## src/rtl/cache_access_ctrl.sv

```systemverilog
// cache_access_ctrl: lookup sequencing controller for an 8-way set-associative
// cache. Arbitrates CPU and snoop requests, strobes the tag-compare stage,
// picks a per-set tree pseudo-LRU victim on a CPU miss, writes back a dirty
// victim, requests the line fill and returns a one-cycle response.
//
// Optional build macro: CACHE_CTRL_RR_ARB_EN
//   defined   -> round-robin between CPU and snoop when both are valid
//   undefined -> snoop always wins over CPU
module cache_access_ctrl #(
  parameter int WAYS_REP = 3,
  parameter int INDEX    = 4,
  parameter int TAG_W    = 12
) (
  input  logic                clk,
  input  logic                rstb,
  input  logic                cpu_req_valid,
  input  logic                cpu_req_write,
  input  logic [INDEX-1:0]    cpu_req_index,
  input  logic [TAG_W-1:0]    cpu_req_tag,
  output logic                cpu_req_ready,
  input  logic                snp_req_valid,
  input  logic [INDEX-1:0]    snp_req_index,
  input  logic [TAG_W-1:0]    snp_req_tag,
  output logic                snp_req_ready,
  output logic                lkp_valid,
  output logic [INDEX-1:0]    lkp_index,
  output logic [TAG_W-1:0]    lkp_tag,
  input  logic                lkp_hit,
  input  logic [WAYS_REP-1:0] lkp_way,
  output logic [WAYS_REP-1:0] victim_way,
  input  logic                victim_dirty,
  output logic                mem_wr_req,
  output logic                mem_rd_req,
  input  logic                mem_ack,
  output logic                fill_en,
  output logic [WAYS_REP-1:0] fill_way,
  output logic                resp_valid,
  output logic                resp_hit,
  output logic [WAYS_REP-1:0] resp_way,
  output logic                resp_snoop
);

  localparam int SETS = 1 << INDEX;

  typedef enum logic [2:0] {IDLE, LOOKUP, WRBACK, FILL, RESP} state_t;

  state_t             r_state;
  logic               r_snoop;
  logic               r_write;
  logic [INDEX-1:0]   r_index;
  logic [TAG_W-1:0]   r_tag;
  logic               r_lkp_valid;
  logic [2:0]         r_victim;
  logic               r_mem_wr_req;
  logic               r_mem_rd_req;
  logic               r_resp_valid;
  logic               r_resp_hit;
  logic [2:0]         r_resp_way;
  logic               r_resp_snoop;
  logic [6:0]         r_plru [SETS];

  logic               w_idle;
  logic               w_pick_snp;
  logic               w_grant_snp;
  logic               w_grant_cpu;
  logic [2:0]         w_victim;
  logic               w_unused_write;

  // Tree walk: root picks the half, the next level the quarter, the leaf the way.
  function automatic logic [2:0] plru_victim(input logic [6:0] b);
    logic v2, v1, v0;
    v2 = b[0];
    v1 = v2 ? b[2] : b[1];
    case ({v2, v1})
      2'd0:    v0 = b[3];
      2'd1:    v0 = b[4];
      2'd2:    v0 = b[5];
      default: v0 = b[6];
    endcase
    return {v2, v1, v0};
  endfunction

  // Point every node on the path to way w away from w; off-path nodes hold.
  function automatic logic [6:0] plru_touch(input logic [6:0] b, input logic [2:0] w);
    logic [6:0] n;
    n    = b;
    n[0] = ~w[2];
    if (w[2]) n[2] = ~w[1];
    else      n[1] = ~w[1];
    case (w[2:1])
      2'd0:    n[3] = ~w[0];
      2'd1:    n[4] = ~w[0];
      2'd2:    n[5] = ~w[0];
      default: n[6] = ~w[0];
    endcase
    return n;
  endfunction

  // Requests are only taken in IDLE and never while reset is being sampled.
  assign w_idle = (r_state == IDLE) && !rstb;

`ifdef CACHE_CTRL_RR_ARB_EN
  logic r_last_snp;

  // Remember the most recent grant so a contested cycle goes to the other source.
  always_ff @(posedge clk) begin
    if (rstb)                          r_last_snp <= 1'b0;
    else if (w_grant_snp | w_grant_cpu) r_last_snp <= w_grant_snp;
  end

  assign w_pick_snp = snp_req_valid & (~cpu_req_valid | ~r_last_snp);
`else
  assign w_pick_snp = snp_req_valid;
`endif

  assign w_grant_snp = w_idle & w_pick_snp;
  assign w_grant_cpu = w_idle & cpu_req_valid & ~w_pick_snp;
  assign w_victim    = plru_victim(r_plru[r_index]);

  // The write flag is captured with the request but nothing downstream uses it yet.
  assign w_unused_write = r_write;

  // Main sequencer: request capture, lookup decision, memory handshakes, response.
  always_ff @(posedge clk) begin
    // NOTE: every register here, the pLRU table included, uses <= so all state
    // advances together on the edge; the table is cleared in reset because the
    // victim choice after reset must be deterministic (way 0 everywhere).
    if (rstb) begin
      r_state      <= IDLE;
      r_snoop      <= 1'b0;
      r_write      <= 1'b0;
      r_index      <= '0;
      r_tag        <= '0;
      r_lkp_valid  <= 1'b0;
      r_victim     <= '0;
      r_mem_wr_req <= 1'b0;
      r_mem_rd_req <= 1'b0;
      r_resp_valid <= 1'b0;
      r_resp_hit   <= 1'b0;
      r_resp_way   <= '0;
      r_resp_snoop <= 1'b0;
      for (int s = 0; s < SETS; s++) r_plru[s] <= '0;
    end else begin
      case (r_state)
        IDLE: begin
          if (w_grant_snp | w_grant_cpu) begin
            r_snoop     <= w_grant_snp;
            r_write     <= w_grant_snp ? 1'b0 : cpu_req_write;
            r_index     <= w_grant_snp ? snp_req_index : cpu_req_index;
            r_tag       <= w_grant_snp ? snp_req_tag : cpu_req_tag;
            r_lkp_valid <= 1'b1;
            r_state     <= LOOKUP;
          end
        end
        LOOKUP: begin
          r_lkp_valid <= 1'b0;
          if (lkp_hit) begin
            if (!r_snoop) r_plru[r_index] <= plru_touch(r_plru[r_index], lkp_way);
            r_resp_valid <= 1'b1;
            r_resp_hit   <= 1'b1;
            r_resp_way   <= lkp_way;
            r_resp_snoop <= r_snoop;
            r_state      <= RESP;
          end else if (r_snoop) begin
            r_resp_valid <= 1'b1;
            r_resp_hit   <= 1'b0;
            r_resp_way   <= '0;
            r_resp_snoop <= 1'b1;
            r_state      <= RESP;
          end else begin
            r_victim <= w_victim;
            if (victim_dirty) begin
              r_mem_wr_req <= 1'b1;
              r_state      <= WRBACK;
            end else begin
              r_mem_rd_req <= 1'b1;
              r_state      <= FILL;
            end
          end
        end
        WRBACK: begin
          if (mem_ack) begin
            r_mem_wr_req <= 1'b0;
            r_mem_rd_req <= 1'b1;
            r_state      <= FILL;
          end
        end
        FILL: begin
          if (mem_ack) begin
            r_mem_rd_req    <= 1'b0;
            r_plru[r_index] <= plru_touch(r_plru[r_index], r_victim);
            r_resp_valid    <= 1'b1;
            r_resp_hit      <= 1'b0;
            r_resp_way      <= r_victim;
            r_resp_snoop    <= 1'b0;
            r_state         <= RESP;
          end
        end
        RESP: begin
          r_resp_valid <= 1'b0;
          r_state      <= IDLE;
        end
        default: r_state <= IDLE;
      endcase
    end
  end

  assign cpu_req_ready = w_grant_cpu;
  assign snp_req_ready = w_grant_snp;
  assign lkp_valid     = r_lkp_valid;
  assign lkp_index     = r_index;
  assign lkp_tag       = r_tag;
  assign victim_way    = w_victim;
  assign mem_wr_req    = r_mem_wr_req;
  assign mem_rd_req    = r_mem_rd_req;
  assign fill_en       = r_mem_rd_req & mem_ack & !rstb;
  assign fill_way      = r_victim;
  assign resp_valid    = r_resp_valid;
  assign resp_hit      = r_resp_hit;
  assign resp_way      = r_resp_way;
  assign resp_snoop    = r_resp_snoop;

endmodule

```

## config.mk

```make
export PLATFORM = asap7
export DESIGN_NAME = cache_access_ctrl
export DESIGN_NICKNAME = d
export VERILOG_FILES = /design/src/rtl/cache_access_ctrl.sv
export SDC_FILE = /design/constraint.sdc
export NUM_CORES = 1
export LEC_CHECK = 0
export BUFFER_PORTS_ARGS = -buffer_cell BUFx2_ASAP7_75t_R
export CAP_MARGIN = 20
export CORE_MARGIN = 1
export CORE_UTILIZATION = 27
export CORNER = BC
export CTS_CLUSTER_DIAMETER = 20
export CTS_CLUSTER_SIZE = 40
export DETAILED_ROUTE_END_ITERATION = 16
export SLEW_MARGIN = 20
export SYNTH_ARGS = -nofsm -noshare
export SYNTH_HDL_FRONTEND = slang
export SYNTH_SLANG_ARGS = --single-unit
```

## constraint.sdc

```tcl
# times in ps, capacitances in fF
create_clock -name clk -period 330 [get_ports clk]
set_clock_uncertainty 5 [all_clocks]
set_input_delay 49.5 -clock clk [delete_from_list [all_inputs] [get_ports clk]]
set_output_delay 49.5 -clock clk [all_outputs]
set_load 2 [all_outputs]
```

==> results of run 1 <==
==> cells in the final DEF, fill, tap and decap left out, drive strengths merged <==
master / n
BUF: 153
CKINVDC: 3
OA31: 1
AOI211: 2
AND5: 1
NAND2: 53
DFFHQN: 148
AO211: 1
OAI21: 97
OA21: 104
OR3: 29
OA211: 63
AND2: 53
AO221: 2
INV: 96
OR4: 5
OAI22: 1
AOI22: 9
OR2: 8
OR5: 3
AO22: 7
OA33: 1
AO21: 53
AND4: 3
NAND3: 1
AND3: 29
AOI21: 7
NOR2: 11
AO32: 14
==> metrics by stage <==
stage,setup TNS [ps],hold WS [ps],area [um^2],util
final,-49.22,3.016,127.2,0.3145
after global placement,0,36.34,117.3,0.2899
after CTS,-46.77,0.07926,126.9,0.3138
after global routing,-64.99,0.3234,127.2,0.3145
after floorplan,0,34.23,111.4,-
after detailed placement,0,36.45,117.3,0.2899
==> repair_timing <==
action                                  4_1_cts  5_1_grt
setup buffers                                 9        2
gates cloned                                  2        0
endpoints found under the setup margin        3        3
hold buffers                                 14        1
hold endpoints to repair                     15        1
pin swaps                                     4        4
resized for setup                            17        3
==> metal layers <==
layer	up-vias	part of all wire	track usage
M1	3175	-	-
M2	4400	0.42	0.1413
M3	356	0.48	0.1168
M4	73	0.068	0.01336
M5	0	0.027	0.01491
M6	0	0	0
M7	-	0	0
==> final timing paths <==
check / endpoint / slack [ps] / cells after the start
max reg2reg: r_plru[9][1] / 46 / 7
min reg2reg: lkp_valid / 37 / 1
max: victim_way[0] / -32 / 10
min: lkp_index[1] / 3 / 2
==> final cells by class <==
type	instances	share of cell area
clock buffers	23	0.04297
multi-input cells	558	0.4557
well taps	148	0.03392
inverters	90	0.03174
repair buffers	130	0.08296
clock inverters	9	0.01318
flip-flops and latches	148	0.3395
==> sequential cells by signal (all words and copies together) (netlist names), named ones only <==
register / flops
fill_way: 3
lkp_index: 4
lkp_tag: 12
lkp_valid: 1
mem_rd_req: 1
mem_wr_req: 1
r_plru: 112
r_snoop: 1
r_state: 3
resp_hit: 1
resp_snoop: 1
resp_valid: 1
resp_way: 3
==> cells by family after synthesis <==
kind of cell / count (synthesis) / share of synthesized area
AOI/OAI and AO/OA: 362 / 0.3589
and+or+nand+nor: 196 / 0.1599
buffers and inverters: 165 / 0.09394
DFF: 148 / 0.3873
==> report_power, final <==
part           switching, mW  internal (mW)  total (mW)
Combinational          0.439          0.422       0.861
Clock                  0.319          0.499       0.818
Sequential            0.0571          0.777       0.834
==> results by stage, run 1 <==
Status:
- The run finished, with violations left.
- The final reports fail on negative setup slack.

STA:
- The final count of pins violating max slew was 0.
- Setup repair after global routing could not meet its margin everywhere.
- Setup slack on the critical path of the routed design comes to -32.41 ps.
- The transition time of the tightest slew-check pin is around 210 ps.
- The total setup violations reported at the end of the flow is 2.
- The achievable frequency is 2.759 GHz.
- The final-report hold violation count came to 0.
- The worst slew margin relative to its limit is 0.3283.
- Subtracting the final worst setup slack from the clock period gives roughly 360 ps.
- Of the available clock period, the critical path in the final layout requires 1.098.

Final layout:
- The net count of the finished layout is 988.
- The fill cell instance count of the final layout is ~1800.
- The share of cells above drive strength 1 is 0.4217.
- Summing all multi-input logic gate instances after layout gives 57.98 um^2.
- The repair_antennas step left the layout with diodes totalling 0.
- The storage element area is approximately 43 um^2.
- The post-layout instance count excluding filler cells is between 1000 and 1500.
- From synthesis to final layout, the design area changed by 14.18%.

Floorplan:
- The number of I/O pins is slightly below 80.
- In this run the vertical extent of the chip is ~22 um.
- The die is 22.32 um wide.
- After floorplanning, the core was sized to cover between 400 and 500 um^2.
- The initial utilization of the core area, before any placement, comes to 0.2754.
- The number of rows created at floorplan is 74.
- The die covers ~500 um^2.

Critical path:
- Data on the critical path is required at its endpoint by roughly 280 ps.
- Broken down by cell family, the worst path's largest delay share belongs to compound AO/OA/AOI/OAI gates.
- The data arrival time of the worst path is 308 ps.
- The largest single stage delay on the critical path is about 51 ps.
- The origin of the critical flop-to-flop path is r_state[0].
- The critical path in this run is classified as register to primary output.
- Among all stages on the critical path, the largest delay is contributed by DFFHQNx2.
- Traced cell by cell, the critical path runs through BUFx6f -> BUFx6f -> AND2x4 -> AO21x1 -> AO22x1 -> OR3x1 -> AO211x2 -> OA211x2 -> OR2x2 -> BUFx6f.
- The worst setup path is captured at a primary output.
- The sum of buffers and inverters on the critical path is 3.
- Among the stages of the critical path, the cell type that occurs most often is BUFx6f.
- The sort of element at the start of the critical path is a register.
- Of all nets on the critical path, the largest fanout is 8.

Job:
- Across the run, the number of max-cap violations was 0.

Route:
- Wire segments on M4 add up to about 170 um in the final route.
- The routed length on M3 is between 1 and 1.5 mm.
- The routed wire length is 2.446 mm.
- The detailed router put a total of 1.033 mm of wire on M2.
- The total via count after detailed routing is around 8000.
- After detailed routing, the number of vias per cell comes to between 7 and 8.
- The routed length per placed instance is around 2.2 um.
- For this block, the initial DRC count from the detailed router was 171.
- The pre-antenna-repair detailed-routing pass consisted of 4 iterations.
- The post-detailed-route count of antenna-violating nets is 0.
- The DRC violation count after routing is 0.

Placed design:
- The number of placed instances, taps included, is approximately 1000.
- The setup slack after placement is 16.56 ps.
- Detailed placement finished with a half-perimeter wire length of between 1.5 and 2 mm.
- The count of buffers added on input and output ports is 75.
- The last weighted congestion value of the routability-driven placer is ~0.53.

Yosys:
- The share of the Yosys chip area taken by registers is 0.3873.
- The number of nets in the synthesized netlist is about 910.
- The commonest cells after synthesis are DFFHQNx1, OA21x2, OAI21x1.
- The synthesized netlist cell count is between 800 and 900.
- The most common cell in the synthesized netlist is DFFHQNx1.
- The synthesized design spends more area on one cell type than any other, namely DFFHQNx1.
- In the synthesized netlist the dominant register cell turns out to be DFFHQNx1.
- Sorting the synthesized cells by area gives the leading types as DFFHQNx1, OAI21x1, OA21x2.
- In this run the cell area of the synthesized design comes to 111.4 um^2.
- The warning count from the yosys run is 1.
- The post-synthesis cell type count is 37.
- The top cell type's share of synthesized area is 0.3873.
- The total of flip-flops plus latches after synthesis is 148.
- For this run, asynchronously set or reset flops after synthesis account for 0.
- The post-synthesis average cell area is between 0.1 and 0.15 um^2.

CTS:
- The TritonCTS buffer count is 17.
- The H-tree generated during clock tree synthesis spans 4 levels.
- The root cell of the clock tree is BUFx4.
- The clock tree from TritonCTS is built.
- After clock tree synthesis, the clock-pin slew on the worst setup and hold paths is around 13 ps.
- The total number of clock tree sinks is ~150.
- The clock latency reported for the late side of the worst-skew pair is between 60 and 70 ps.
- The clock passes through at most 2 buffers.

Worst hold path:
- The launch point of the worst hold path is snp_req_index[1].
- The class of the tightest hold or removal check is primary input to register.

Power:
- The power consumption is between 2 and 3 mW.
- The worst IR drop on VDD is between 5000 and 6000 uV.
- The standby leakage power is a little under 90 nW.
- The power per standard cell area is slightly below 20000 mW/mm^2.

Global route:
- The maximum number of pins on one net before global-route repair is 57.
- In the global route stage, overall resource usage came out at 0.05892.
- The number of global-route vias before repair is approximately 7200.
- The global-route wire length before repair is around 3.8 mm.
- The total overflow reported by the global router is 0.
Power figures use the tool's default switching activity.
==> inputs of run 2 (changes only) <==
--- a/config.mk
+++ b/config.mk
@@ -5,6 +5,7 @@
 export SDC_FILE = /design/constraint.sdc
 export NUM_CORES = 1
 export LEC_CHECK = 0
+export ABC_AREA = 1
 export BUFFER_PORTS_ARGS = -buffer_cell BUFx2_ASAP7_75t_R
 export CAP_MARGIN = 20
 export CORE_MARGIN = 1
==> run 2 against run 1 <==
  * Worst hold slack better by 1.0 ps
  * Clock power rose by 22%
  * Non-clock buffer count is 8 lower
  * Combinational power grew 15%
  * The run still ends with negative setup slack unresolved
  * First-iteration DRC count decreased by 7.0%
  * Critical path depth grew 4
  * Global-route usage is 0.20 points higher
  * Flip-flop and latch count did not move
  * Largest power group is now clock
==> results by stage, run 2 <==
Final layout:
- Counting the fill cells in the layout gives 2061.
- Leaving out fill and tap cells, the most frequent cell in the layout is OAI21x1.
- The total inserted antenna cells is 0.
- Measured on the finished design, the core utilization comes to 0.3179.
- The register with the most flip-flops in the layout has between 100 and 150 of them.
- More flip-flops sit in one register than any other, and that register is r_plru.
- At the end of the flow, the number of nets in the layout was between 1000 and 1500.
- Of the cells placed in the final design, the portion with a size suffix greater than 1 is 0.2482.
- Compared with the post-synthesis result, the final layout area differs by 15.61%.
- In the layout the commonest cells are OAI21x1, INVx1, NAND2x1.

Yosys:
- Of the post-synthesis cell area, the dominant cell type holds 0.3493.
- Summing every instance area after synthesis gives about 120 um^2.
- Synthesis produced between 1000 and 1500 cells.
- The share of synthesized area occupied by flip-flops and latches is 0.3493.
- The post-synthesis average cell area is 0.1192 um^2.
- The synthesized net count is approximately 1100.
- Among all flip-flop cells after synthesis, the most frequent one is DFFHQNx1.
- The total of flip-flops plus latches after synthesis is between 100 and 150.
- Counting instances in the post-synthesis netlist gives the leading cell types as INVx1, OAI21x1, NAND2x1.
- Yosys attributes the largest share of cell area to DFFHQNx1, OAI21x1, NAND2x1.
- The share of synthesized flip-flops with an asynchronous set or reset is 0.
- The warning count from the yosys run is 1.
- DFFHQNx1 takes more of the synthesized area than any other cell.
- The post-synthesis cell type count is 29.

Global route:
- The first global-routing pass estimated 4.255 mm of wire.
- The maximum number of pins on one net before global-route repair is 33.
- The number of global-route vias before repair is just under 8000.
- After global routing the overflow that remains totals 0.
- The total routing resource utilization after global routing is 0.06090.

Floorplan:
- The die covers 547.1 um^2.
- The initialized floorplan defines approximately 80 standard-cell rows.
- The initial cell density of the core is 0.2750.
- In this run the count of I/O pins placed on the die edge is 77.
- The x dimension of the die is ~23 um.
- The floorplan step set the die height to approximately 23 um.
- The area of the core is 449.2 um^2.

Critical path:
- The data required time of the worst path is 276 ps.
- STA classifies the critical path startpoint as a register.
- The critical path runs through a total of 14 cells.
- The gate family responsible for the most delay along the worst path is buffers and inverters.
- At the worst endpoint, the arrival time is 301 ps.
- The largest individual stage delay along the critical path comes from the cell DFFHQNx2.
- In this run the worst path has a maximum fanout of 8.
- Walking the worst path, the cells encountered are BUFx6f -> BUFx12f -> BUFx6f -> AND2x4 -> OAI21x1 -> NOR2x1 -> NOR2x1 -> NOR2x1 -> BUFx3 -> NOR3x1 -> NOR2x1 -> NAND2x1 -> INVx1 -> BUFx3.
- In this run the critical register-to-register path is launched from r_state[0].
- Together, buffers and inverters on the worst path number 6.
- By startpoint and endpoint, the worst setup path is classified as register to primary output.
- Counting stages on the worst path, the most repeated cell is NOR2x1.
- The capture instance of the worst register-to-register path is r_plru[13][2].
- The slack of the worst reg-to-reg path is about 33 ps.
- The number of cells traversed by the worst register-to-register path is 10.
- On the worst path, the slowest cell contributes a delay of 52 ps.
- The most critical setup path has its endpoint at victim_way[0].
- The critical path endpoint category is a primary output.

STA:
- The final count of pins violating max slew is 0.
- The setup TNS is -38.52 ps.
- Setup violations remaining at the end of the flow were counted as 2.
- The worst slew margin relative to its limit is 0.6272.
- For the pin with the worst max-slew slack, the measured transition is around 120 ps.
- Of the available clock period, the critical path in the final layout requires 1.076.
- The final-report hold violation count is 0.
- The achievable frequency is 2.815 GHz.
- Setup repair after global routing could not meet its margin everywhere.
- The smallest setup slack after layout is -25.21 ps.
- The smallest clock period supported by the final layout is computed as about 360 ps.

CTS:
- The clock input transition at the sequential cells of the worst setup and hold paths is around 11 ps.
- The root cell of the clock tree is BUFx8.
- In this run the deepest clock path goes through 2 buffers.
- The clock latency reported for the late side of the worst-skew pair is about 64 ps.
- The H-tree level count is 4.
- TritonCTS built the clock tree.
- The total number of clock tree sinks is 148.
- TritonCTS created 17 clock buffers.

Worst hold path:
- In this run the worst hold path is classified as primary input to register.

Status:
- The checks that failed: negative setup slack.
- The flow ran to the end, but the final reports show violations.

Route:
- The total via count after detailed routing is approximately 8700.
- After detailed routing, the number of remaining DRC violations is 0.
- The routed wire length is roughly 2.7 mm.
- The first detailed-routing pass ran for 4 iterations.
- The count of routing violations after the opening detailed-route iteration is 159.
- After detailed routing, the number of vias per cell comes to between 6 and 7.
- The routed length per placed instance is about 2.1 um.
- The detail route stage leaves a number of antenna-violating nets equal to 0.

Power:
- IR analysis of the VDD net gives a maximum drop of 7851 uV.
- The design draws between 2 and 3 mW.
- In this run the power density over the cells is 19490 mW/mm^2.
- Summed over all cells, the static leakage comes to roughly 95 nW.

Job:
- The total of max-cap violations is 0.

Placed design:
- The count of buffers added on input and output ports is 75.
- The HPWL after detailed placement is around 1.9 mm.
- The congestion estimate from routability-driven global placement came to ~0.56.
==> run 2: timing repair <==
item	4_1_cts	5_1_grt
gates cloned	6	0
hold buffers	2	0
endpoints found under the hold margin	2	0
setup buffers	10	2
gates resized for setup	27	3
pin swaps	14	14
setup endpoints to repair	3	3
==> run 2: per-layer routing <==
layer | track usage | wire (um) | vias to the layer above
M1 | - | - | 3477
M2 | 0.1465 | 1171 | 4797
M3 | 0.1188 | 1315 | 371
M4 | 0.01747 | 202 | 46
M5 | 0.01361 | 47 | 0
M6 | 0 | 0 | 0
M7 | 0 | 0 | -
==> run 2: logic make-up after synthesis <==
kind of cell | count (synthesis) | share of synthesized area
compound gates | 343 | 0.3150
buf+inv | 229 | 0.1053
flops | 148 | 0.3493
simple gates | 316 | 0.2304
==> run 2: layout make-up <==
type / count / area, um^2 / share of cell area
Clock buffer: 26 / 7.582 / 0.05308
Clock inverter: 6 / 0.7436 / 0.005206
Inverter: 179 / 8.034 / 0.05625
Multi-Input combinational cell: 659 / 67.61 / 0.4734
Sequential cell: 148 / 43.17 / 0.3023
Tap cell: 156 / 4.549 / 0.03185
Timing Repair Buffer: 122 / 11.14 / 0.07799
==> run 2: where the power goes <==
part	internal (mW)	switching [mW]	leakage, nW	total [mW]
combinational	0.393	0.596	62.4	0.989
clock	0.670	0.326	8.00	0.997
sequential	0.767	0.0303	24.4	0.797
==> run 2: worst min-delay path by stage <==
stage | start | to | slack (ps) | cells past startpoint
2_1_floorplan | r_plru[2][0] | r_plru[2][0] | 29 | 1
3_3_place_gp | r_plru[2][0] | r_plru[2][0] | 30 | 1
3_5_place_dp | r_plru[2][0] | r_plru[2][0] | 30 | 1
4_1_cts | lkp_way[2] | resp_way[2] | 2 | 3
5_1_grt | lkp_way[2] | resp_way[2] | 2 | 3
6_report | lkp_way[2] | resp_way[2] | 4 | 3
==> run 2: worst min-delay path, delay by kind of cell <==
| family | cells | cell delay (ps) |
|---|---|---|
| buf+inv | 1 | 14 |
| compound gates | 2 | 15 |
==> run 2: per-stage QoR <==
step                hold WS [ps]  cell area (um^2)  setup slack, ps  cells
finish                     4.033             142.8           -25.21   1296
global route               2.171             142.8           -30.53   1296
CTS                        2.044             142.5           -17.34   1294
detailed placement         29.96             131.3            32.05   1244
global placement           29.67             131.3            32.24   1244
floorplan                  28.63             123.5            56.21   1036
==> inputs of run 3 (changes only) <==
--- a/config.mk
+++ b/config.mk
@@ -14,6 +14,7 @@
 export CTS_CLUSTER_DIAMETER = 20
 export CTS_CLUSTER_SIZE = 40
 export DETAILED_ROUTE_END_ITERATION = 16
+export GPL_ROUTABILITY_DRIVEN = 0
 export SLEW_MARGIN = 20
 export SYNTH_ARGS = -nofsm -noshare
 export SYNTH_HDL_FRONTEND = slang
==> constraint.sdc (replaced) <==
# times in ps, capacitances in fF
create_clock -name clk -period 330 [get_ports clk]
set_clock_uncertainty 5 [all_clocks]
set_input_delay 66 -clock clk [delete_from_list [all_inputs] [get_ports clk]]
set_output_delay 66 -clock clk [all_outputs]
set_load 2 [all_outputs]
==> run 3 against run 2 <==
  * The flow still finishes with violations (negative setup slack)
  * Die area unchanged
  * Register-to-register slack better by 3 ps
  * Sequential share of layout area up 0.31 points
  * Fmax down 3.3%
  * Critical path type unchanged
  * Largest cell class unchanged
==> results by stage, run 3 (same netlist as run 2, synthesis figures left out) <==
Critical path:
- For the worst setup path, the data arrival time is roughly 300 ps.
- In this run the worst path has a maximum fanout of 4.
- The worst register-to-register path ends at r_plru[15][0].
- The critical path is of the register to primary output type.
- The startpoint identified for the worst register-to-register timing path is r_state[0].
- The worst setup path is captured at a primary output.
- The number of cells traversed by the worst register-to-register path is 10.
- The worst setup path is launched from a register.
- For the worst setup path, the data required time is 259 ps.
- The slack of the worst reg-to-reg path is about 36 ps.
- The end point of the critical path is victim_way[0].

Floorplan:
- The area of the core is ~450 um^2.
- For this configuration, the core starts out at a cell density of 0.2750.
- 77 I/O pins were placed.
- The die height is between 20 and 25 um.
- The die outline area is about 550 um^2.
- The number of rows created at floorplan is 78.
- The x dimension of the die is about 23 um.

Placed design:
- The number of input and output port buffers inserted is 75.
- Once placement finished, the instance area stood at approximately 130 um^2.
- In this run, placement finished with an instance count of about 1300.
- The wire-length estimate of the detail-placed layout is between 1.5 and 2 mm.

Final layout:
- The register with the most flip-flops in the layout has about 110 of them.
- Leaving out fill and tap cells, the most frequent cells in the layout are OAI21x1, INVx1, NAND2x1.
- The layout overhead on the synthesized area is 14.48%.
- The most common cell after layout, fill and taps aside is OAI21x1.
- In the final layout, the share of cells above drive strength 1 is 0.2469.
- The most flop-heavy register is r_plru.
- The post-layout instance count excluding filler cells is around 1300.
- The summed area of non-filler cells in the final layout is about 140 um^2.
- The repair_antennas step left the layout with diodes totalling 0.
- The net count of the finished layout is between 1000 and 1500.

Route:
- Summed over all layers, the routed wires come to 2.624 mm.
- The DRC violation count after routing is 0.
- Across all layers, the routed design uses around 8400 vias.
- Using the TritonRoute via totals, the vias-per-cell ratio works out to between 6 and 7.
- The post-detailed-route count of antenna-violating nets is 0.
- The routed length per placed instance is about 2.0 um.
- The number of optimization iterations in the first detailed-route pass is 3.
- After the first detailed-routing iteration, the DRC count stood at between 100 and 150.

Job:
- The total of max-cap violations is 0.

CTS:
- No sink is reached through more buffers than the 2 on the longest clock path.
- The number of hold buffers added after CTS was 0.
- In this run the number of H-tree levels came out at 4.
- The TritonCTS buffer count is 17.
- TritonCTS built the clock tree.
- The total number of clock tree sinks is 148.
- The later pin in the worst-skew pair is clocked with a latency of around 60 ps.
- The clock input transition at the sequential cells of the worst setup and hold paths is between 10 and 15 ps.
- The root cell of the clock tree is BUFx8.

Power:
- The cell internal power dissipation is around 1.7 mW.
- The clock network fraction of design power is 0.343.
- Of the total power, combinational logic draws 0.356.
- The worst IR drop on VDD is about 6400 uV.
- The switching power is ~940 uW.
- For this design the static power due to leakage is a little over 90 nW.
- The power per standard cell area is 18760 mW/mm^2.
- The switching share of power is 0.3530.
- The sequential share of power is 0.301.

Global route:
- The total routing resource utilization after global routing is 0.05876.
- The global-route wire length before repair is just over 4 mm.
- The total overflow reported by the global router is 0.
- The number of global-route vias before repair is a little under 8000.
- Entering global routing, the biggest net connects 34 pins.

STA:
- The smallest setup slack after layout is -37.46 ps.
- The transition time of the tightest slew-check pin is 112.9 ps.
- The post-route clock period utilization is 1.114.
- The worst pin sits at a relative slew slack of 0.6473.
- The final count of pins violating max slew came to 0.
- In the final timing run, aggregate negative setup slack is -57.82 ps.
- The total setup violations reported at the end of the flow is 2.
- Setup repair after global routing could not meet its margin everywhere.
- The tightest hold path in the finished design has a slack of between 15 and 20 ps.
- Timing would allow up to ~2.7 GHz.
- The final-report hold violation count is 0.
- The post-layout minimum cycle time is between 300 and 400 ps.

Status:
- The final reports fail on negative setup slack.
- The flow ran to the end, but the final reports show violations.

Worst hold path:
- The class of the tightest hold or removal check is primary input to register.
## run 3: per-stage QoR
step / utilization / worst slack, ps / total power, mW
CTS: 0.3125 / -37.66 / 2.651
detailed placement: 0.2942 / 19.29 / 1.737
floorplan: - / 39.71 / 1.587
global route: 0.3148 / -47.90 / 2.733
global placement: 0.2942 / 20.76 / 1.735
finish: 0.3148 / -37.46 / 2.653
## run 3: worst min-delay path by stage
stage	from	to	slack (ps)	cells past startpoint
final	snp_req_valid	r_snoop	16	2
after floorplan	r_plru[2][0]	r_plru[2][0]	29	1
after global routing	snp_req_valid	r_snoop	14	2
after detailed placement	r_plru[2][0]	r_plru[2][0]	30	1
after CTS	snp_req_valid	r_snoop	13	2
after global placement	r_plru[2][0]	r_plru[2][0]	29	1
## run 3: timing repair
| item | 4_1_cts | 5_1_grt |
|---|---|---|
| gates cloned | 0 | 1 |
| setup buffers | 4 | 5 |
| gates resized for setup | 5 | 11 |
| setup endpoints to repair | 3 | 4 |
| pin swaps | 0 | 1 |
## run 3: power groups by stage
stage / logic, mW / registers (mW) / clock network (mW)
6_report: 0.945 / 0.799 / 0.909
5_1_grt: 0.990 / 0.801 / 0.942
4_1_cts: 0.933 / 0.798 / 0.919
3_5_place_dp: 0.919 / 0.818 / 0
3_3_place_gp: 0.917 / 0.818 / 0
2_1_floorplan: 0.776 / 0.810 / 0
## run 3: worst max-delay path: stages (launching register included)
cell	delay, ps
DFFHQNx2	50
BUFx3	19
BUFx3	16
BUFx3	15
AND2x2	16
INVx1	8
AOI21x1	9
AOI21x1	11
NAND2x1	10
NAND2x1	15
NAND2x1	9
NOR2x1	9
NOR2x1	9
NAND2x1	15
INVx1	7
BUFx2	16
## run 3: routing by layer
layer / share of wire / vias up / wire (um) / track usage
M7: 0 / - / 0 / 0
M6: 0 / 0 / 0 / 0
M5: 0.022 / 0 / 58 / 0.01579
M4: 0.078 / 56 / 205 / 0.01817
M3: 0.47 / 303 / 1239 / 0.1116
M2: 0.43 / 4601 / 1120 / 0.1415
M1: - / 3473 / - / -
## run 3: cell type report
class / count / area, um^2
repair buffers: 120 / 10.59
clock buffers: 24 / 6.634
inverters: 179 / 8.004
well taps: 156 / 4.549
fillers: 2047 / 307.8
flip-flops and latches: 148 / 43.19
clock inverters: 8 / 0.9185
multi-input cells: 659 / 67.55
